## src/rtl/px_pattern_check.sv

```systemverilog
// Training-pattern checker: waits for alignment to settle, counts consecutive matches
// against TRAIN_PATTERN and flags lock. Define PX_PATTERN_CHECK_ERR_CNT_EN to build the error counter.
module px_pattern_check #(
  parameter int DATA_WIDTH    = 12,
  parameter int SETTLE_CYCLES = 16
) (
  input  logic                  px_clk,
  input  logic                  px_rst_n,
  input  logic [DATA_WIDTH-1:0] TRAIN_PATTERN,
  input  logic [15:0]           CHECK_PATTERN_NUM,
  input  logic [DATA_WIDTH-1:0] px_data,
  input  logic                  px_valid,
  input  logic                  bit_reverse,
  input  logic [7:0]            slip_num,
  input  logic [7:0]            delay_num,
  output logic                  pattern_locked,
  output logic [15:0]           match_cnt_out,
  output logic [15:0]           err_cnt_out
);

  typedef enum logic [1:0] {ST_SETTLE, ST_CHECK, ST_LOCKED} state_t;

  localparam logic [7:0] SETTLE_INIT = 8'(SETTLE_CYCLES);

  function automatic logic [15:0] sat_inc(input logic [15:0] v);
    sat_inc = (v == 16'hFFFF) ? v : v + 16'd1;
  endfunction

  function automatic logic [DATA_WIDTH-1:0] bit_rev(input logic [DATA_WIDTH-1:0] d);
    logic [DATA_WIDTH-1:0] r;
    for (int i = 0; i < DATA_WIDTH; i++) r[i] = d[DATA_WIDTH-1-i];
    bit_rev = r;
  endfunction

  state_t      state_q, state_d;
  logic [7:0]  settle_q, settle_d;
  logic [15:0] match_q, match_d;
  logic        locked_q, locked_d;
  logic [16:0] align_q, align_d;
  logic        align_chg, word_hit;
  logic        err_inc, err_clr;
  logic [15:0] target;

  assign align_d   = {bit_reverse, slip_num, delay_num};
  assign align_chg = (align_d != align_q);
  assign target    = (CHECK_PATTERN_NUM == 16'd0) ? 16'd1 : CHECK_PATTERN_NUM;
  assign word_hit  = ((bit_reverse ? bit_rev(px_data) : px_data) == TRAIN_PATTERN);

  always_comb begin
    state_d  = state_q;
    settle_d = settle_q;
    match_d  = match_q;
    locked_d = locked_q;
    err_inc  = 1'b0;
    err_clr  = 1'b0;
    // An alignment change overrides everything, including a valid word this cycle.
    if (align_chg) begin
      state_d  = ST_SETTLE;
      settle_d = SETTLE_INIT;
      match_d  = 16'd0;
      locked_d = 1'b0;
      err_clr  = 1'b1;
    end else begin
      case (state_q)
        ST_SETTLE: begin
          if (settle_q <= 8'd1) begin
            state_d  = ST_CHECK;
            settle_d = 8'd0;
          end else begin
            settle_d = settle_q - 8'd1;
          end
        end
        ST_CHECK: begin
          if (px_valid) begin
            if (word_hit) begin
              match_d = sat_inc(match_q);
              if (match_d >= target) begin
                state_d  = ST_LOCKED;
                locked_d = 1'b1;
              end
            end else begin
              match_d = 16'd0;
              err_inc = 1'b1;
            end
          end
        end
        ST_LOCKED: begin
          if (px_valid) begin
            if (word_hit) begin
              match_d = sat_inc(match_q);
            end else begin
              state_d  = ST_CHECK;
              locked_d = 1'b0;
              match_d  = 16'd0;
              err_inc  = 1'b1;
            end
          end
        end
        default: state_d = ST_SETTLE;
      endcase
    end
  end

  always_ff @(posedge px_clk) begin
    align_q <= align_d;
    if (!px_rst_n) begin
      state_q  <= ST_SETTLE;
      settle_q <= SETTLE_INIT;
      match_q  <= 16'd0;
      locked_q <= 1'b0;
    end else begin
      state_q  <= state_d;
      settle_q <= settle_d;
      match_q  <= match_d;
      locked_q <= locked_d;
    end
  end

`ifdef PX_PATTERN_CHECK_ERR_CNT_EN
  logic [15:0] err_q, err_d;

  always_comb begin
    err_d = err_q;
    if (err_clr)      err_d = 16'd0;
    else if (err_inc) err_d = sat_inc(err_q);
  end

  always_ff @(posedge px_clk) begin
    if (!px_rst_n) err_q <= 16'd0;
    else           err_q <= err_d;
  end

  assign err_cnt_out = err_q;
`else
  logic unused_err;
  assign unused_err  = err_inc ^ err_clr;
  assign err_cnt_out = 16'h0;
`endif

  assign pattern_locked = locked_q;
  assign match_cnt_out  = match_q;

endmodule

```

## config.mk

```make
export PLATFORM = ihp-sg13g2
export DESIGN_NAME = px_pattern_check
export DESIGN_NICKNAME = d
export VERILOG_FILES = /design/src/rtl/px_pattern_check.sv
export SDC_FILE = /design/constraint.sdc
export NUM_CORES = 1
export LEC_CHECK = 0
export BUFFER_PORTS_ARGS = -buffer_cell sg13g2_buf_1
export CAP_MARGIN = 20
export CORE_ASPECT_RATIO = 1.2
export CORE_UTILIZATION = 50
export DETAILED_ROUTE_END_ITERATION = 10
export PLACE_DENSITY = 0.75
export SKIP_LAST_GASP = 1
export SLEW_MARGIN = 20
export SYNTH_ARGS = -nofsm -noshare
export SYNTH_HDL_FRONTEND = slang
export SYNTH_SLANG_ARGS = --single-unit
```

## constraint.sdc

```tcl
create_clock -name px_clk -period 3.3 [get_ports px_clk]
set_input_delay 0.165 -clock px_clk [delete_from_list [all_inputs] [get_ports px_clk]]
set_output_delay 0.165 -clock px_clk [all_outputs]
set_load 0.03 [all_outputs]
```

## ihp-sg13g2_excerpts/config.mk

```make
# From ihp-sg13g2/config.mk (excerpt)
# The design's config.mk overrides what is set with ?=.
export DONT_USE_CELLS += \
sg13g2_lgcp_1 \
sg13g2_sighold \
sg13g2_slgcp_1 \
sg13g2_dfrbp_2
export MIN_ROUTING_LAYER    ?= Metal2
export MAX_ROUTING_LAYER    ?= Metal5
```

## ihp-sg13g2_excerpts/tech.lef

```lef
# From ihp-sg13g2/lef/sg13g2_tech.lef (excerpt)
LAYER Metal1
  TYPE ROUTING ;
  DIRECTION HORIZONTAL ;
  PITCH 0.42 ;
  WIDTH 0.16 ;
END Metal1
LAYER Metal2
  TYPE ROUTING ;
  DIRECTION VERTICAL ;
  PITCH 0.48 ;
  WIDTH 0.20 ;
END Metal2
LAYER Metal3
  TYPE ROUTING ;
  DIRECTION HORIZONTAL ;
  PITCH 0.42 ;
  WIDTH 0.20 ;
END Metal3
LAYER Metal4
  TYPE ROUTING ;
  DIRECTION VERTICAL ;
  PITCH 0.48 ;
  WIDTH 0.20 ;
END Metal4
LAYER Metal5
  TYPE ROUTING ;
  DIRECTION HORIZONTAL ;
  PITCH 0.42 ;
  WIDTH 0.20 ;
END Metal5
# From ihp-sg13g2/lef/sg13g2_stdcell.lef (excerpt)
SITE CoreSite
  CLASS CORE ;
  SIZE 0.48 BY 3.78 ;
END CoreSite
```

## ihp-sg13g2_excerpts/setRC.tcl

```tcl
# From ihp-sg13g2/setRC.tcl (excerpt)
# Resistance in kohm and capacitance in pF, per um of wire. Final timing uses extracted values instead.
set_layer_rc -layer Metal2 -resistance 2.53519E-03 -capacitance 1.69121E-04
set_layer_rc -layer Metal3 -resistance 1.54329E-03 -capacitance 1.82832E-04
set_layer_rc -layer Metal4 -resistance 6.31424E-04 -capacitance 1.66454E-04
set_layer_rc -layer Metal5 -resistance 6.84051E-04 -capacitance 8.57431E-05
set_wire_rc -signal -resistance 2.07259E-03 -capacitance 1.73072E-04
set_wire_rc -clock -resistance 2.48603E-03 -capacitance 1.44812E-04
```

## ihp-sg13g2_excerpts/cells.lib

```liberty
/* Excerpt of the cell library that the flow read, with its values unchanged. It holds, for a
   selection of cell families, the type with the most instances after synthesis of run 1. It also
   covers part of the worst setup path after layout of run 1. Delay tables are given for some arcs
   of that path. Everything else is left out. */
/* ihp-sg13g2/lib/sg13g2_stdcell_typ_1p20V_25C.lib */
library (sg13g2_stdcell_typ_1p20V_25C) {
  delay_model : table_lookup;
  capacitive_load_unit (1,pf);
  leakage_power_unit : "1pW";
  time_unit : "1ns";
  voltage_unit : "1V";
  nom_temperature : 25;
  nom_voltage : 1.2;
  operating_conditions (sg13g2_stdcell_typ_1p20V_25C) {
    process : 1;
    temperature : 25;
    voltage : 1.2;
  }
  lu_table_template (TIMING_DELAY_7x7ds1) {
    variable_1 : input_net_transition;
    variable_2 : total_output_net_capacitance;
  }
  cell (sg13g2_a21oi_1) {
    area : 9.072;
    cell_leakage_power : 114.477;
    pin (Y) {
      direction : "output";
      function : "!((A1*A2)+B1)";
    }
    pin (A1) {
      direction : "input";
      capacitance : 0.00301392;
    }
    pin (A2) {
      direction : "input";
      capacitance : 0.00304949;
    }
    pin (B1) {
      direction : "input";
      capacitance : 0.00287829;
    }
  }
  cell (sg13g2_buf_1) {
    area : 7.2576;
    cell_leakage_power : 110.317;
    pin (X) {
      direction : "output";
      function : "A";
    }
    pin (A) {
      direction : "input";
      capacitance : 0.00226339;
    }
  }
  cell (sg13g2_dfrbpq_1) {
    area : 48.9888;
    cell_leakage_power : 510.516;
    pin (Q) {
      direction : "output";
      function : "IQ";
    }
    pin (CLK) {
      direction : "input";
      capacitance : 0.00276968;
    }
    pin (D) {
      direction : "input";
      capacitance : 0.00141962;
    }
    pin (RESET_B) {
      direction : "input";
      capacitance : 0.00508666;
    }
    ff (IQ,IQN) {
      clear : "RESET_B'";
      clocked_on : "CLK";
      next_state : "D";
    }
  }
  cell (sg13g2_nor2b_1) {
    area : 9.072;
    pin (Y) {
      direction : "output";
      function : "!(A+!B_N)";
      timing () {
        related_pin : "B_N";
        timing_sense : positive_unate;
        timing_type : combinational;
        cell_rise (TIMING_DELAY_7x7ds1) {
          index_1 ("0.0186, 0.0966, 0.174, 0.3294, 0.6408, 1.263, 2.5074");
          index_2 ("0.001, 0.0234, 0.039, 0.0648, 0.108, 0.18, 0.3");
          values ( \
            "0.0718906, 0.203199, 0.292994, 0.441362, 0.689935, 1.10338, 1.79305", \
            "0.105429, 0.236985, 0.327056, 0.475574, 0.724119, 1.13847, 1.82787", \
            "0.126989, 0.258726, 0.348764, 0.49739, 0.746092, 1.15988, 1.85035", \
            "0.15766, 0.290193, 0.380441, 0.529099, 0.777586, 1.19165, 1.88131", \
            "0.199678, 0.335331, 0.425212, 0.574097, 0.822785, 1.23694, 1.92687", \
            "0.257633, 0.399417, 0.489182, 0.638048, 0.887326, 1.3009, 1.99071", \
            "0.33249, 0.488753, 0.578974, 0.728364, 0.977157, 1.39116, 2.08124" \
          );
        }
      }
    }
    pin (A) {
      direction : "input";
      capacitance : 0.00292348;
    }
    pin (B_N) {
      direction : "input";
      capacitance : 0.00226593;
    }
  }
  cell (sg13g2_xnor2_1) {
    area : 14.5152;
    pin (Y) {
      direction : "output";
      function : "!(A^B)";
      timing () {
        related_pin : "B";
        timing_sense : non_unate;
        timing_type : combinational;
        cell_fall (TIMING_DELAY_7x7ds1) {
          index_1 ("0.0186, 0.0966, 0.174, 0.3294, 0.6408, 1.263, 2.5074");
          index_2 ("0.001, 0.0234, 0.039, 0.0648, 0.108, 0.18, 0.3");
          values ( \
            "0.0417193, 0.137047, 0.201079, 0.306714, 0.483506, 0.778165, 1.26886", \
            "0.0675306, 0.173567, 0.238452, 0.344595, 0.521668, 0.816716, 1.30723", \
            "0.0833229, 0.204682, 0.272579, 0.380088, 0.557519, 0.852631, 1.3439", \
            "0.103702, 0.256029, 0.332223, 0.44697, 0.62826, 0.924057, 1.41522", \
            "0.127592, 0.335639, 0.429565, 0.561897, 0.759877, 1.06631, 1.56026", \
            "0.154377, 0.452272, 0.576103, 0.743953, 0.978479, 1.3217, 1.84264", \
            "0.190643, 0.607598, 0.784516, 1.01205, 1.31491, 1.73413, 2.3301" \
          );
        }
      }
    }
    pin (A) {
      direction : "input";
      capacitance : 0.00562179;
    }
    pin (B) {
      direction : "input";
      capacitance : 0.00508831;
    }
  }
}
```

### Cells and area after synthesis of run 1, for the excerpt's cell types

Instances and area:

| cell | count | total area (um^2) |
|---|---|---|
| a21oi_1 | 45 | 408.2 |
| dfrbpq_1 | 44 | 2155.5 |
| buf_1 | 42 | 304.8 |
| nor2b_1 | 34 | 308.4 |
| xnor2_1 | 17 | 246.8 |
| other types (28) | 312 | 3109.3 |
| total | 494 | 6533.1 |

### Worst setup path after layout of run 1, arc by arc

Extracted parasitics: loads include the wires, and delays are computed at the effective capacitance, not at the whole load.

| start of the path | value |
|---|---|
| path kind | reg2reg |
| clock arrival at the launching flip-flop | 0.2254 ns |

Arcs:

| cell | timing arc | transitions | wire delay to the input (ns) | slew at the input (ns) | output load (pF) | cell delay (ns) | output arrival (ns) |
|---|---|---|---|---|---|---|---|
| dfrbpq_1 | CLK -> Q | rise -> rise | 0.0000 | 0.0464 | 0.0310 | 0.2563 | 0.4817 |
| nand4_1 | D -> Y | rise -> fall | 0.0001 | 0.1313 | 0.0176 | 0.2528 | 0.7346 |
| buf_1 | A -> X | fall -> fall | 0.0001 | 0.2229 | 0.0430 | 0.2167 | 0.9515 |
| nor4_2 | A -> Y | fall -> rise | 0.0006 | 0.1389 | 0.0298 | 0.3198 | 1.2719 |
| xnor2_1 | B -> Y | rise -> fall | 0.0003 | 0.3238 | 0.0048 | 0.1287 | 1.4009 |
| a221oi_1 | A1 -> Y | fall -> rise | 0.0000 | 0.0715 | 0.0042 | 0.1545 | 1.5555 |
| a22oi_1 | B1 -> Y | rise -> fall | 0.0000 | 0.1210 | 0.0093 | 0.1106 | 1.6660 |
| and2_1 | A -> X | fall -> fall | 0.0001 | 0.0885 | 0.0044 | 0.0951 | 1.7612 |
| a221oi_1 | B2 -> Y | fall -> rise | 0.0000 | 0.0259 | 0.0155 | 0.2393 | 2.0005 |
| nor2b_1 | B_N -> Y | rise -> rise | 0.0004 | 0.2512 | 0.0063 | 0.1735 | 2.1744 |
| nor3_1 | C -> Y | rise -> fall | 0.0001 | 0.0730 | 0.0040 | 0.0489 | 2.2233 |

| end of the path | value |
|---|---|
| arrival | 2.2234 ns |
| required time | 3.4058 ns |
| path slack | 1.1824 ns |

==> metrics.md, run 1 <==
| Metric | Value |
|---|---|
| Core ar. | between 0.01 and 0.015 mm^2 |
| VDD IR max | between 900 and 1000 uV |
| Routed via count | around 3600 |
| Prevailing post-synth register cell | dfrbpq_1 |
| CTS Root Cell | buf_4 |
| FF-to-FF path depth | 10 |
| Die height | 160 um |
| Vias in the first global route | around 3600 |
| Worst path cell trace | nand4_1, buf_1, nor4_2, xnor2_1, a221oi_1, a22oi_1, and2_1, a221oi_1, nor2b_1, nor3_1 |
| Worst Setup End Kind | flop |
| Hold endpoint | align_q[12]$_DFF_P_ |
| Most common cell in the synthesized netlist | a21oi_1 |
| WL Metal3 | 5.13 mm |
| Slew HR | between 80% and 90% |
| Tightest Pin Transition | 0.394 ns |
| CTS tree | done |
| Largest cells by area after synthesis | dfrbpq_1, a21oi_1, nor2b_1 |
| Pre-CTS WS | roughly 1.2 ns |
| DRC | 0 |
| Metal4 Wirelength | ~410 um |
| Top sig layer | Metal4 |
| Post-synthesis sequential area ratio | 33.0% |
| Hold Startpoint | slip_num[4] |
| Post-synth cell types | 33 |
| Pint | ~0.86 mW |
| Pwr Total | around 1.0 mW |
| Maximum number of pins on one net before global-route repair | 9 |
| Vias per Instance | between 5 and 6 |
| Row cnt | 32 |
| CTS Hold Bufs | 0 |
| CP peak stage delay | roughly 0.32 ns |
| Final Cycle Share | about 64% |
| Reg2Reg Capture Point | state_q[1]$_SDFFE_PP0P_ |
| Max FO, Critical Path | 8 |
| Min cycle time layout | 2.12 ns |
| Post-synthesis cell area | around 0.0065 mm^2 |
| Count of final max-slew check failures | 0 |
| Clock latency on the worst-skew pair | between 0.2 and 0.25 ns |
| Most used cell along the critical path | a221oi_1 |
| PwrDens | 142 mW/mm^2 |
| Final Core Density | about three fifths |
| Post-CTS resize count | 0 |
| RR Startpoint | match_cnt_out[6]$_SDFFE_PP0P_ |
| Clock buffer depth | 2 |
| Final HPWL DP | between 10 and 15 mm |
| Final Instance Area | 0.00734 mm^2 |
| Req. time, crit path | about 3.4 ns |
| Initial drt markers | roughly 280 |
| CTS Buf Count | 9 |
| Ports | between 90 and 100 |
| Sw frac | ~17% |
| Area of the multi-input gates | approximately 0.0038 mm^2 |
| Sequential Power Share | between 60% and 70% |
| Crit-path slowest cell | nor4_2 |
| Finish-stage setup viols | 0 |
| Htree depth | 3 |
| Fin. Hold Viols | 0 |
| Gpl congestion | 0.518 |
| Average size of a mapped cell | ~13 um^2 |
| Most common library cells after synthesis | a21oi_1, dfrbpq_1, buf_1, nor2_1, nor2b_1 |
| Worst Setup SP | match_cnt_out[6]$_SDFFE_PP0P_ |
| Logic gate share of total power | 9.6% |
| Fillers | ~770 |
| Arrival @ worst endpoint | ~2.2 ns |
| First-pass GRT wire length | 21.4 mm |
| Global Route Usage Sum | around 8.0% |
| Share of layout cells above drive strength 1 | between 2 and 2.5% |
| Clock transition at path regs | about 0.05 ns |
| Drt total wl | 13.1 mm |
| Hold WC Path Type | primary input to flop |
| Synth Instances | between 400 and 500 |
| F_max | between 0.4 and 0.5 GHz |
| Final TNS setup | 0 ns |
| Setup Crit Path Kind | flop to flop |
| Hold depth | 1 |
| RSZ-0062 raised after global routing | false |
| CP Launch Type | flop |
| Layout Skew | 0.00386 ns |
| Area share of the largest cell type after synthesis | between 30% and 40% |
| Post-CTS Setup Inserts | 0 |
| Seq. cell area | approximately 0.0022 mm^2 |
| DRT antenna net count | 0 |
| Routed len/inst | about 21 um |
| NetSw | between 0.15 and 0.2 mW |
| Max-fanout violation count | 0 |
| Synthesis-stage register bit count | 44 |
| Gr ovfl total | 0 |
| Router iterations before antenna repair | 4 |
| Pleak | around 340 nW |
| # Taps | 0 |
| Nets@finish | about 670 |
| Synth area leader | dfrbpq_1 |
| R2r setup slk | 1.18 ns |
| Initial antenna violation count | 0 |
| Die Area | 0.0223 mm^2 |
| Final worst slack | about 1.2 ns |
| Placement Cell Area | between 0.007 and 0.008 mm^2 |
| Starting density of the core | roughly 52% |
| Metal2 Wirelength | 7.55 mm |
| Synth warn | 1 |
| Port bufs | 76 |
| Antenna cells | 0 |
| Maximum Capacitance Violations | 0 |
| Area Overhead vs Synth | 12.3% |
| CTS sink cnt | 44 |
| Die Span X | around 140 um |
| Status | complete, no violations |
| Clk pwr share | a little over a fifth |
-- worst max-delay path by stage --
stage,to,slack (ns),cells past startpoint
global route,state_q[1]$_SDFFE_PP0P_,0.99,10
detailed placement,state_q[1]$_SDFFE_PP0P_,1.16,10
floorplan,state_q[1]$_SDFFE_PP0P_,1.49,11
finish,state_q[1]$_SDFFE_PP0P_,1.18,10
global placement,state_q[1]$_SDFFE_PP0P_,1.32,10
CTS,state_q[1]$_SDFFE_PP0P_,1.16,10
-- kinds of logic after synthesis --
logic type / count (synthesis) / share of synthesized area (%)
buffers and inverters: 72 / 9.00
and+or+nand+nor: 241 / 34.8
other: 2 / 0.222
AOI/OAI and AO/OA: 112 / 17.8
xor gates and xnor gates: 23 / 5.11
DFF: 44 / 33.0
-- sequential cells by signal (all words and copies together), names as in the netlist --
register,flops
match_cnt_out,16
settle_q,8
state_q,2
pattern_locked,1
align_q,17
-- metal layers --
| layer | track usage (%) | vias to the layer above |
|---|---|---|
| Metal2 | 22.3 | 1618 |
| Metal5 | 0 | - |
| Metal3 | 11.2 | 91 |
| Metal1 | - | 1928 |
| Metal4 | 0 | 0 |
-- per-stage QoR --
step / hold WS [ns] / instances
6_report: 0.0387 / 610
5_1_grt: 0.0118 / 610
4_1_cts: 0.0287 / 610
3_5_place_dp: 0.273 / 597
3_3_place_gp: 0.269 / 597
2_1_floorplan: 0.197 / 552
-- final cells by class --
type | count | area share, %
Multi-Input combinational cell | 376 | 51.4
Clock buffer | 9 | 1.78
Tie cell | 60 | 5.93
Sequential cell | 44 | 29.4
Timing Repair Buffer | 101 | 9.99
Inverter | 16 | 1.19
Clock inverter | 4 | 0.297
-- placed cells by master, fill, tap and decap left out, types with 7 or more instances in the layout --
cell type  instances
a21o_1             7
a21oi_1           45
a221oi_1          18
a22oi_1           15
and2_1            19
and3_1             7
buf_1            101
buf_4              9
dfrbpq_1          44
inv_1             20
nand2_1           28
nand2b_1          17
nand3_1           16
nand4_1           19
nor2_1            38
nor2b_1           34
nor3_1            23
nor4_1            11
o21ai_1           27
tiehi             44
tielo             16
xnor2_1           17
-- critical path, delay by kind of cell, from the launching register on --
family                 cells  cell delay (ns)
AND/OR/NAND/NOR            5             0.89
AO/OA/AOI/OAI              3             0.50
flip-flops                 1             0.26
buffers and inverters      1             0.22
XOR/XNOR                   1             0.13
-- power by group through the flow --
stage / Sequential (mW) / Combinational (mW) / Clock, mW
after floorplan: 0.731 / 0.0665 / 0
after global routing: 0.722 / 0.111 / 0.257
final: 0.723 / 0.100 / 0.221
after detailed placement: 0.732 / 0.0977 / 0
after global placement: 0.731 / 0.0935 / 0
after CTS: 0.723 / 0.0980 / 0.232
Note: power is estimated with default switching activity, not from simulation.
==> run 2: changes to the inputs <==
--- a/config.mk
+++ b/config.mk
@@ -10,7 +10,7 @@
 export CORE_ASPECT_RATIO = 1.2
 export CORE_UTILIZATION = 50
 export DETAILED_ROUTE_END_ITERATION = 10
-export PLACE_DENSITY = 0.75
+export PLACE_DENSITY = 0.78
 export SKIP_LAST_GASP = 1
 export SLEW_MARGIN = 20
 export SYNTH_ARGS = -nofsm -noshare
==> constraint.sdc (replaced) <==
create_clock -name px_clk -period 1.8 [get_ports px_clk]
set_input_delay 0.09 -clock px_clk [delete_from_list [all_inputs] [get_ports px_clk]]
set_output_delay 0.09 -clock px_clk [all_outputs]
set_load 0.03 [all_outputs]
==> run 2 against run 1 <==
- first-iteration DRC count is 1.1% higher
- critical path depth is 1 higher
- sequential share of layout area is 2.4 points lower
- worst hold slack better by 0.11 ns
- critical path type unchanged
==> metrics.md, run 2 (synthesis results as in run 1) <==
| Metric | Value |
|---|---|
| Routed via count | around 4000 |
| Die Span X | 139 um |
| Maximum number of pins on one net before global-route repair | 9 |
| Vias in the first global route | about 3700 |
| Clock latency on the worst-skew pair | about 0.23 ns |
| Finish-stage setup viols | 0 |
| VDD IR max | ~2400 uV |
| DRT antenna net count | 0 |
| Nets@finish | roughly 730 |
| DRC | 0 |
| Gr ovfl total | 0 |
| Max reg flops | 17 |
| Final TNS setup | 0 ns |
| Fillers | around 680 |
| Setup Crit Path Kind | flop to flop |
| F_max | 0.585 GHz |
| Biggest register | align_q |
| Min cycle time layout | between 1.5 and 2 ns |
| Worst setup path end | pattern_locked$_SDFFE_PP0P_ |
| Max FO, Critical Path | 7 |
| Starting density of the core | between 50% and 60% |
| CTS Buf Count | 9 |
| Final Cycle Share | roughly 95% |
| Port bufs | 76 |
| Router iterations before antenna repair | 4 |
| Drt total wl | approximately 14 mm |
| Slew HR | a little over four fifths |
| Clock transition at path regs | 0.05 ns |
| Htree depth | 3 |
| R2r setup slk | around 0.090 ns |
| Arrival @ worst endpoint | around 1.8 ns |
| CP Launch Type | flop |
| Layout Skew | approximately 0.0044 ns |
| RSZ-0062 raised after global routing | true |
| Worst Setup End Kind | flop |
| Row cnt | 32 |
| Hold WC Path Type | primary input to flop |
| Req. time, crit path | about 1.9 ns |
| CTS Root Cell | buf_4 |
| # Taps | 0 |
| Gpl congestion | 0.513 |
| Clock buffer depth | 2 |
| Tightest Pin Transition | 0.390 ns |
| Die Area | 0.0223 mm^2 |
| Routed len/inst | about 22 um |
| Most common cell after layout, fill and taps aside | buf_1 |
| Die height | 160 um |
| Vias per Instance | slightly below 6 |
| PwrDens | 245 mW/mm^2 |
| First-pass GRT wire length | about 23 mm |
| Initial antenna violation count | 0 |
| Ports | a little over 90 |
| Antenna cells | 0 |
| RR Startpoint | match_cnt_out[0]$_SDFFE_PP0P_ |
| Area Overhead vs Synth | 23.0% |
| Max-fanout violation count | 0 |
| Share of layout cells above drive strength 1 | 7.00% |
| Worst Setup SP | match_cnt_out[0]$_SDFFE_PP0P_ |
| Count of final max-slew check failures | 0 |
| Maximum Capacitance Violations | 0 |
| Initial drt markers | about 280 |
| Pwr Total | about 2.0 mW |
| Final HPWL DP | about 11 mm |
| Status | complete, no violations |
| Reg2Reg Capture Point | pattern_locked$_SDFFE_PP0P_ |
| Pleak | about 310 nW |
| Most frequent cells in the layout | buf_1, a21oi_1, tiehi |
| CTS tree | done |
| Pre-CTS WS | -0.0377 ns |
| FF-to-FF path depth | 11 |
| Core ar. | 0.0125 mm^2 |
| Fin. Hold Viols | 0 |
| Global Route Usage Sum | under 10% |
| CTS sink cnt | between 40 and 50 |
| Final worst slack | ~0.09 ns |
-- run 2: cell count changes in the layout (fill, tap and decap cells not counted), moves of 6 or more --
cell,before,now
buf_2,0,15
dfrbpq_2,0,6
buf_1,101,127
dfrbpq_1,44,38
dlygate4sd3_1,0,17
-- run 2: critical path, cell delays in order, from the launching register on --
cell      delay, ns
dfrbpq_2       0.21
nand4_1        0.12
buf_4          0.12
buf_2          0.09
or4_1          0.25
o21ai_1        0.06
nand3_1        0.09
and3_1         0.09
a221oi_1       0.19
a221oi_1       0.11
buf_2          0.11
a221oi_1       0.13
-- run 2: worst min path at each step --
stage | startpoint | end | slack [ns] | depth (start not counted)
6_report | px_rst_n | settle_q[5]$_SDFFE_PP0P_ | 0.14 | 3
5_1_grt | px_rst_n | settle_q[5]$_SDFFE_PP0P_ | 0.15 | 3
4_1_cts | px_rst_n | settle_q[5]$_SDFFE_PP0P_ | 0.14 | 3
3_5_place_dp | delay_num[4] | align_q[4]$_DFF_P_ | 0.20 | 1
3_3_place_gp | delay_num[4] | align_q[4]$_DFF_P_ | 0.20 | 1
2_1_floorplan | delay_num[0] | align_q[0]$_DFF_P_ | 0.12 | 0
-- run 2: timing repair --
item	4_1_cts	5_1_grt
hold buffers	17	0
setup buffers	1	14
resized for setup	2	23
endpoints found under the setup margin	3	10
endpoints found under the hold margin	17	0
pin swaps	1	14
-- run 2: layout make-up --
type	instances	area, um^2	area share, %
clock buffers	12	152	1.90
clock inverters	4	21.8	0.271
inverters	16	87.1	1.08
multi-input cells	376	3810	47.4
flip-flops and latches	44	2170	27.0
tie cells	60	435	5.42
repair buffers	159	1370	17.0
-- run 2: routing by layer --
metal | routed length [um] | global-route usage, % | part of all wire (%)
Metal4 | 800 | 0.0206 | 5.5
Metal2 | 8260 | 26.1 | 57
Metal5 | 0 | 0 | 0
Metal3 | 5400 | 11.1 | 37
-- run 2: through the flow --
stage | utilization, % | area, um^2 | instances | hold WS [ns]
after detailed placement | 58.9 | 7390 | 623 | 0.197
after global placement | 58.9 | 7390 | 623 | 0.195
final | 64.1 | 8040 | 671 | 0.144
after floorplan | - | 6960 | 552 | 0.122
after global routing | 64.1 | 8040 | 671 | 0.154
after CTS | 62.6 | 7850 | 657 | 0.142
-- run 2: power by group --
group | switching (mW) | internal [mW]
sequential | 0.00497 | 1.32
clock | 0.223 | 0.209
combinational | 0.118 | 0.0931
==> run 3: changes to the inputs <==
--- a/config.mk
+++ b/config.mk
@@ -5,12 +5,15 @@
 export SDC_FILE = /design/constraint.sdc
 export NUM_CORES = 1
 export LEC_CHECK = 0
+export ABC_CLOCK_PERIOD_IN_PS = 1800
 export BUFFER_PORTS_ARGS = -buffer_cell sg13g2_buf_1
 export CAP_MARGIN = 20
+export CELL_PAD_IN_SITES_DETAIL_PLACEMENT = 1
+export CELL_PAD_IN_SITES_GLOBAL_PLACEMENT = 1
 export CORE_ASPECT_RATIO = 1.2
-export CORE_UTILIZATION = 50
+export CORE_UTILIZATION = 38
 export DETAILED_ROUTE_END_ITERATION = 10
-export PLACE_DENSITY = 0.78
+export PLACE_DENSITY_LB_ADDON = 0.1
 export SKIP_LAST_GASP = 1
 export SLEW_MARGIN = 20
 export SYNTH_ARGS = -nofsm -noshare
==> run 3 against run 2 <==
- core utilization shrank 17 points
- routed wire length grew 9.4%
- sequential cell count is the same
- design area shrank 1.9%
- worst hold slack lost 0.13 ns
- non-clock buffer count shrank 10
- worst setup slack lost 0.037 ns
- clock-buffer cell count is the same
- final cell count shrank 1.5%
- sequential share of layout area grew 0.54 points
- sequential power is essentially flat
- largest power group unchanged
==> metrics.md, run 3 (synthesis results as in run 1) <==
| Metric | Value |
|---|---|
| Crit-path slowest cell | dfrbpq_2 |
| Die Area | between 0.02 and 0.03 mm^2 |
| Biggest register | align_q |
| Pleak | about 500 nW |
| Clock latency on the worst-skew pair | between 0.15 and 0.2 ns |
| Count of final max-slew check failures | 0 |
| Most common cell after layout, fill and taps aside | buf_1 |
| Slew HR | about nine tenths |
| Gpl congestion | ~0.5 |
| Die height | around 180 um |
| Max-fanout violation count | 0 |
| Fillers | about 1300 |
| Initial drt markers | between 200 and 250 |
| Worst Setup End Kind | flop |
| Status | complete, no violations |
| Setup Crit Path Kind | flop to flop |
| Pwr Total | 2.18 mW |
| Antenna cells | 0 |
| Maximum number of pins on one net before global-route repair | 9 |
| CTS Buf Count | 9 |
| Vias in the first global route | 3934 |
| Min cycle time layout | between 1.5 and 2 ns |
| CP Launch Type | flop |
| Most used cell along the critical path | a221oi_1 |
| Max FO, Critical Path | 8 |
| Req. time, crit path | 1.84 ns |
| Final Cycle Share | 97.1% |
| Most frequent cells in the layout | buf_1, a21oi_1, tiehi |
| First-pass GRT wire length | ~25 mm |
| Routed len/inst | about 24 um |
| Hold WC Path Type | primary input to flop |
| Nets@finish | between 700 and 800 |
| Worst Hold Margin | between 0.015 and 0.02 ns |
| RSZ-0062 raised after global routing | true |
| Vias per Instance | about 5.8 |
| Finish-stage setup viols | 0 |
| VDD IR max | slightly above 4000 uV |
| Routed via count | roughly 3800 |
| Clock transition at path regs | roughly 0.030 ns |
| Htree depth | 3 |
| Area Overhead vs Synth | 20.7% |
| Arrival @ worst endpoint | roughly 1.8 ns |
| Core ar. | roughly 0.017 mm^2 |
| Maximum Capacitance Violations | 0 |
| CTS tree | done |
| Final HPWL DP | 13.2 mm |
| Max reg flops | 17 |
| Port bufs | between 70 and 80 |
| Router iterations before antenna repair | 4 |
| Metal4 Wirelength | 282 um |
| CP peak stage delay | approximately 0.23 ns |
| Starting density of the core | between 30% and 40% |
| Row cnt | 37 |
| DRC | 0 |
| Clock buffer depth | 2 |
| Worst path cell trace | nand4_1, buf_4, buf_1, o21ai_1, a21oi_1, or4_1, nand2b_1, a221oi_1, a221oi_1, buf_2, nor2b_1, nor3_1 |
| CTS Root Cell | buf_8 |
| Global Route Usage Sum | between 7 and 8% |
| Layout Skew | 0.00492 ns |
| Gr ovfl total | 0 |
| Ports | 93 |
| F_max | between 0.5 and 0.6 GHz |
| DRT antenna net count | 0 |
| # Taps | 0 |
| Initial antenna violation count | 0 |
| Final Core Density | between 40 and 50% |
| Die Span X | approximately 150 um |
| Tightest Pin Transition | 0.218 ns |
| Share of layout cells above drive strength 1 | under 10% |
| CTS sink cnt | 44 |
| WL Metal3 | roughly 5.7 mm |
| Drt total wl | approximately 16 mm |
| Metal2 Wirelength | 9.79 mm |
| Fin. Hold Viols | 0 |
| PwrDens | around 280 mW/mm^2 |
-- run 3: layout make-up --
type                    instances  area [um^2]  area share, %
multi-input cells             376         3800           48.1
clock buffers                  12          234           2.97
inverters                      16         87.1           1.10
flip-flops and latches         44         2170           27.5
tie cells                      60          435           5.52
clock inverters                 4         21.8          0.276
repair buffers                149         1140           14.5
-- run 3: per-stage QoR --
step                setup slack (ns)  setup TNS [ns]  instance area, um^2  instances
floorplan                    0.00687               0                 6960        552
global placement              0.0117               0                 7460        633
detailed placement           -0.0506         -0.0903                 7460        633
CTS                          0.00716               0                 7740        651
global route                 -0.0782          -0.207                 7890        661
finish                        0.0527               0                 7890        661
-- run 3: per-layer routing --
metal / share of wire [%] / vias up / GRT usage [%]
Metal1: - / 2037 / -
Metal2: 62 / 1736 / 22.5
Metal3: 36 / 60 / 10.1
Metal4: 1.8 / 0 / 0
Metal5: 0 / - / 0
-- run 3: worst max-delay path, delay by kind of cell, from the launching register on --
kind	cells	cell delay, ns
simple gates	5	0.57
compound gates	4	0.45
flops	1	0.23
buf+inv	3	0.35
-- run 3: final timing paths --
| kind | from | to | slack, ns | depth (start not counted) |
|---|---|---|---|---|
| max | match_cnt_out[0]$_SDFFE_PP0P_ | state_q[1]$_SDFFE_PP0P_ | 0.05 | 12 |
| min reg2reg | settle_q[7]$_SDFFE_PP0P_ | settle_q[7]$_SDFFE_PP0P_ | 0.29 | 2 |
| min | slip_num[1] | align_q[9]$_DFF_P_ | 0.02 | 1 |
| max reg2reg | match_cnt_out[0]$_SDFFE_PP0P_ | state_q[1]$_SDFFE_PP0P_ | 0.05 | 12 |
-- run 3: timing repair --
item,in CTS,in global routing
pin swaps,2,12
resized for setup,2,10
setup buffers,2,8
hold buffers,0,2
hold endpoints to repair,0,2
endpoints found under the setup margin,3,3
-- run 3: power breakdown --
part / internal [mW] / total (mW) / switching (mW)
sequential: 1.33 / 1.33 / 0.00441
combinational: 0.0758 / 0.192 / 0.116
clock: 0.393 / 0.654 / 0.261
total: 1.79 / 2.18 / 0.382
